`config.mk`:
```
export PLATFORM = asap7
export DESIGN_NAME = hazard_ctrl_unit
export DESIGN_NICKNAME = d
export VERILOG_FILES = /design/src/rtl/hazard_ctrl_unit.sv
export SDC_FILE = /design/constraint.sdc
export NUM_CORES = 1
export LEC_CHECK = 0
export BUFFER_PORTS_ARGS = -buffer_cell BUFx3_ASAP7_75t_R
export CORE_MARGIN = 1.2
export CORE_UTILIZATION = 35
export CORNER = WC
export DETAILED_ROUTE_END_ITERATION = 6
export GPL_TIMING_DRIVEN = 0
export PLACE_DENSITY_LB_ADDON = 0.08
export SYNTH_ARGS = -nofsm -noshare
export SYNTH_HDL_FRONTEND = slang
export SYNTH_SLANG_ARGS = --single-unit
```
`constraint.sdc`:
```
# times in ps, capacitances in fF
create_clock -name clk -period 320 [get_ports clk]
set_input_delay 32 -clock clk [delete_from_list [all_inputs] [get_ports clk]]
set_output_delay 32 -clock clk [all_outputs]
set_load 2 [all_outputs]
```
`src/rtl/hazard_ctrl_unit.sv`:
```
// Hazard controller for the 5-stage RV32 + matrix-MAC pipeline: shadows the
// EX/MEM/WB register fields and derives forwarding selects, stalls and flushes.
module hazard_ctrl_unit #(
  parameter int MAC_LATENCY = 4
) (
  input  logic       clk,
  input  logic       rst,
  input  logic [4:0] rs1_d,
  input  logic [4:0] rs2_d,
  input  logic [4:0] rd_d,
  input  logic       reg_write_d,
  input  logic       load_d,
  input  logic       mac_d,
  input  logic       pc_src_e,
  output logic [1:0] forward_a_e,
  output logic [1:0] forward_b_e,
  output logic       stall_f,
  output logic       stall_d,
  output logic       stall_e,
  output logic       flush_d,
  output logic       flush_e,
  output logic       flush_m,
  output logic       mac_busy
);

  localparam int CNT_W = $clog2(MAC_LATENCY) + 1;
  localparam logic [CNT_W-1:0] MAC_LAST = CNT_W'(MAC_LATENCY - 1);

  localparam logic [1:0] FWD_RF  = 2'b00;
  localparam logic [1:0] FWD_WB  = 2'b01;
  localparam logic [1:0] FWD_MEM = 2'b10;

  typedef enum logic {
    MAC_IDLE = 1'b0,
    MAC_BUSY = 1'b1
  } mac_state_e;

  typedef struct packed {
    logic [4:0] rs1;
    logic [4:0] rs2;
    logic [4:0] rd;
    logic       reg_write;
    logic       load;
    logic       mac;
  } ex_stage_t;

  typedef struct packed {
    logic [4:0] rd;
    logic       reg_write;
  } wr_stage_t;

  ex_stage_t        e_q, e_d;
  wr_stage_t        m_q, m_d;
  wr_stage_t        w_q;
  mac_state_e       state_q, state_d;
  logic [CNT_W-1:0] cnt_q, cnt_d;

  logic mac_stall;
  logic lwstall;
  logic flush_e_raw;

  // MEM has the younger result, so it is checked before WB; x0 is hardwired zero.
  function automatic logic [1:0] fwd_sel(input logic [4:0] src,
                                         input wr_stage_t m,
                                         input wr_stage_t w);
    logic [1:0] sel;
    sel = FWD_RF;
    if (m.reg_write && (m.rd != 5'd0) && (m.rd == src)) begin
      sel = FWD_MEM;
    end else if (w.reg_write && (w.rd != 5'd0) && (w.rd == src)) begin
      sel = FWD_WB;
    end
    return sel;
  endfunction

  always_comb begin
    mac_stall   = e_q.mac && (cnt_q != MAC_LAST);
    lwstall     = e_q.load && e_q.reg_write && (e_q.rd != 5'd0) &&
                  ((e_q.rd == rs1_d) || (e_q.rd == rs2_d));
    flush_e_raw = (lwstall || pc_src_e) && !mac_stall;
  end

  assign forward_a_e = fwd_sel(e_q.rs1, m_q, w_q);
  assign forward_b_e = fwd_sel(e_q.rs2, m_q, w_q);

  // Reset masks every control output at once, which also aborts a MAC stall.
  assign stall_f  = !rst && (lwstall || mac_stall);
  assign stall_d  = stall_f;
  assign stall_e  = !rst && mac_stall;
  assign flush_m  = stall_e;
  assign mac_busy = stall_e;
  assign flush_d  = !rst && pc_src_e && !mac_stall;
  assign flush_e  = !rst && flush_e_raw;

  // NOTE: every variable gets a default first so no path leaves it unassigned
  // and no latch is inferred.
  always_comb begin
    e_d = e_q;
    if (!mac_stall) begin
      if (flush_e_raw) begin
        e_d = '0;
      end else begin
        e_d = ex_stage_t'{rs1: rs1_d, rs2: rs2_d, rd: rd_d,
                          reg_write: reg_write_d, load: load_d, mac: mac_d};
      end
    end
    // A held MAC sends bubbles into MEM until it finally leaves EX.
    m_d = wr_stage_t'{rd: e_q.rd, reg_write: e_q.reg_write && !mac_stall};
  end

  always_comb begin
    state_d = state_q;
    cnt_d   = cnt_q;
    case (state_q)
      MAC_IDLE: begin
        if (mac_stall) begin
          state_d = MAC_BUSY;
          cnt_d   = cnt_q + 1'b1;
        end
      end
      MAC_BUSY: begin
        if (mac_stall) begin
          cnt_d = cnt_q + 1'b1;
        end else begin
          state_d = MAC_IDLE;
          cnt_d   = '0;
        end
      end
      default: begin
        state_d = MAC_IDLE;
        cnt_d   = '0;
      end
    endcase
  end

  // NOTE: sequential state uses non-blocking assignments so every register
  // samples the pre-edge values regardless of statement order.
  always_ff @(posedge clk) begin
    if (rst) begin
      e_q     <= '0;
      m_q     <= '0;
      w_q     <= '0;
      state_q <= MAC_IDLE;
      cnt_q   <= '0;
    end else begin
      e_q     <= e_d;
      m_q     <= m_d;
      w_q     <= m_q;
      state_q <= state_d;
      cnt_q   <= cnt_d;
    end
  end

endmodule

```
==> metrics <==
status complete, but fails checks; failing checks setup timing; Final WS setup -175 ps; routability-driven placement congestion ratio 0.513; Setup CP Type flop to output port; DRC Markers 0; CTS Sinks 34; Slew Limit Headroom about 70%; First-pass DRT Iterations 2; Post-Syn Area per Cell around 0.14 um2; leak pwr roughly 470 nW; Hold Vio Cnt, Final 0; total power roughly 0.26 mW; CP startpoint kind flop; placed cells around 290; # diodes 0; Ports 32; Post-DP HPWL 450 um; Rows 32; post-layout net count around 300; final setup TNS -2850 ps; fraction of layout cells with a size suffix above 1 between 50% and 60%; largest net degree at the start of global routing 11; Die Ht 11.3 um; CP delay by family, top flip-flops; mapped cell area 27.4 um2; fin crit share 155%; Final ANT Viol Nets 0; First DRT Iteration DRCs 16; Yosys warning total 1; CTS root buf BUFx2; crit-path max FO 4; crit-path max cell delay about 110 ps; register bit total from synthesis 34; CTS HTree Levels 2; Final Non-Filler Cells 347; reg-to-reg critical path startpoint e_q[5]$_SDFFE_PP0N_; Pwr Density a little under 7000 mW/mm2; Crit path arrival time around 460 ps; FMAX between 2000 and 2500 MHz; number of vias per cell 5.76; Critical Path RT around 290 ps; Final Slew Violations 0; setup violators final 29; number of fill cells in the layout slightly below 400; die area approximately 130 um2; Final min period around 500 ps; RSZ-0062 raised after global routing yes; CP startpoint e_q[7]$_SDFFE_PP0N_; dpl ws -105 ps; area grow syn2layout 36.2%; CP max-delay cell DFFHQNx1; PortBufs 30; vias 1997; Max-Cap Viols 0; Slew @ Worst Pin between 90 and 100 ps; GRT Overall Usage slightly above 6%; synth unique cells 27; HP Start rs2_d[2]; Worst Hold Class primary input to flop; CTS tree built; worst-path cell chain XNOR2x2, OR5x1, AO21x2, AOI21x1, BUFx3, BUFx6f; VDD IR max about 1.8 mV; worst path buffer plus inverter count 2; CP endpoint kind output port; clock latency on the worst-skew pair just under 80 ps; Mapped Nets roughly 210; sequential fraction of the synthesis area around 36%; wire per inst about 1.8 um; CORE AREA 76.0 um2; Clk pin slew, worst setup/hold paths 48 ps; vias in the first global route around 2000; first-pass GRT wire length a little under 1000 um; Total Wirelength between 600 and 700 um; Post-Synthesis Cells 191; Clock Skews slightly below 8 ps; initial cell density of the core between 30% and 40%; CTS Buf Count 5; Max clock buf depth 2; total gr overflow 0; Die W 11.3 um
synth_stat cells (all sizes together):
library cell / n / area share [%]
AND4: 2 / 0.74
OA21: 18 / 6.7
AO22: 19 / 9.1
DFFHQN: 34 / 36
AOI221: 1 / 0.74
XNOR2: 22 / 13
AND5: 3 / 1.3
NOR2: 33 / 11
AND2: 5 / 1.6
OR5: 4 / 1.7
XOR2: 9 / 5.3
AND3: 5 / 1.6
AOI211: 2 / 1.3
AO21: 4 / 1.3
INV: 6 / 0.96
NOR3: 1 / 0.58
OR3: 3 / 0.96
OA211: 1 / 0.43
BUF: 15 / 4.4
AOI21: 2 / 0.85
NAND2: 2 / 0.64
sequential cells by signal (all words and copies together) (netlist names):
| name | flops |
|---|---|
| w_q | 6 |
| cnt_q | 3 |
| m_q | 6 |
| e_q | 18 |
| state_q | 1 |
where the power goes:
group          switching [mW]  total, mW  internal, mW
sequential            0.00822      0.118         0.109
combinational          0.0289     0.0790        0.0497
clock                  0.0331     0.0626        0.0295
total                  0.0702      0.259         0.188
worst paths after layout:
check                               to  slack, ps  cells past startpoint
setup / recovery               stall_f       -175                      6
hold / removal    e_q[10]$_SDFFE_PP0N_          6                      3
setup reg to reg   e_q[9]$_SDFFE_PP0N_       -102                      8
hold reg to reg      w_q[0]$_SDFF_PP0_         84                      1
cells in the final DEF, fill, tap and decap left out:
| master | Yosys | layout |
|---|---|---|
| BUFx3 | 0 | 41 |
| AO21x2 | 1 | 2 |
| BUFx2 | 13 | 55 |
| BUFx4f | 1 | 1 |
| NOR2x2 | 1 | 1 |
| INVx1 | 6 | 5 |
| AOI221x1 | 1 | 1 |
| AND4x1 | 2 | 2 |
| AOI211x1 | 2 | 2 |
| AOI21x1 | 2 | 2 |
| INVx2 | 0 | 1 |
| OR3x1 | 3 | 3 |
| OA21x2 | 18 | 18 |
| XNOR2x1 | 1 | 1 |
| BUFx10 | 0 | 1 |
| NOR2x1 | 32 | 32 |
| NOR3x1 | 1 | 1 |
| AO21x1 | 3 | 2 |
| AND2x2 | 5 | 5 |
| AND3x2 | 1 | 1 |
| BUFx6f | 1 | 9 |
| OA211x2 | 1 | 1 |
| DFFHQNx1 | 34 | 34 |
| NAND2x1 | 2 | 2 |
| XNOR2x2 | 21 | 21 |
| OR5x1 | 4 | 4 |
| XOR2x2 | 9 | 9 |
| AND3x1 | 4 | 4 |
| AND5x1 | 3 | 3 |
| AO22x1 | 19 | 19 |
through the flow:
step	util [%]	instance area, um2	hold slack, ps
after floorplan	-	27.5	68.1
after global placement	42.0	32.0	80.5
after detailed placement	42.0	32.0	81.2
after CTS	47.2	35.9	0.253
after global routing	49.1	37.3	0.178
final	49.1	37.3	5.94
area by class of cell:
cell class | count | area [um2] | area share [%]
inverters | 6 | 0.277 | 0.742
repair buffers | 85 | 7.17 | 19.2
well taps | 64 | 1.87 | 5.00
multi-input cells | 136 | 16.1 | 43.0
plain buffers | 14 | 1.30 | 3.48
clock buffers | 8 | 0.758 | 2.03
flip-flops and latches | 34 | 9.91 | 26.6
per-layer routing:
layer / up-vias / wire length, um / share of wire (%) / track usage [%]
M7: - / 0 / 0 / 0
M6: 0 / 0 / 0 / 0
M5: 0 / 22 / 3.5 / 1.90
M4: 25 / 30 / 4.8 / 1.83
M3: 67 / 332 / 53 / 13.6
M2: 1069 / 241 / 38 / 12.4
M1: 836 / - / - / -
cells by family after synthesis:
kind of cell | synth area share (%)
compound gates | 20.4
xor+xnor | 18.2
buf+inv | 5.37
flops | 36.2
simple gates | 19.9
worst register-to-register path, stage delays in order, from the launching register on:
cell and delay (ps):
DFFHQNx1 108, BUFx3 42, AND5x1 59, OR3x1 31, BUFx2 29, BUFx2 25, AO21x2 42, BUFx6f 35
OA21x2 33
repair_timing:
action	in CTS	in global routing
hold endpoints to repair	6	9
cloned	0	1
gates resized for setup	10	10
endpoints found under the setup margin	32	31
hold buffers	4	9
setup buffers	35	6
pin swaps	14	4
Power figures use the tool's default switching activity.
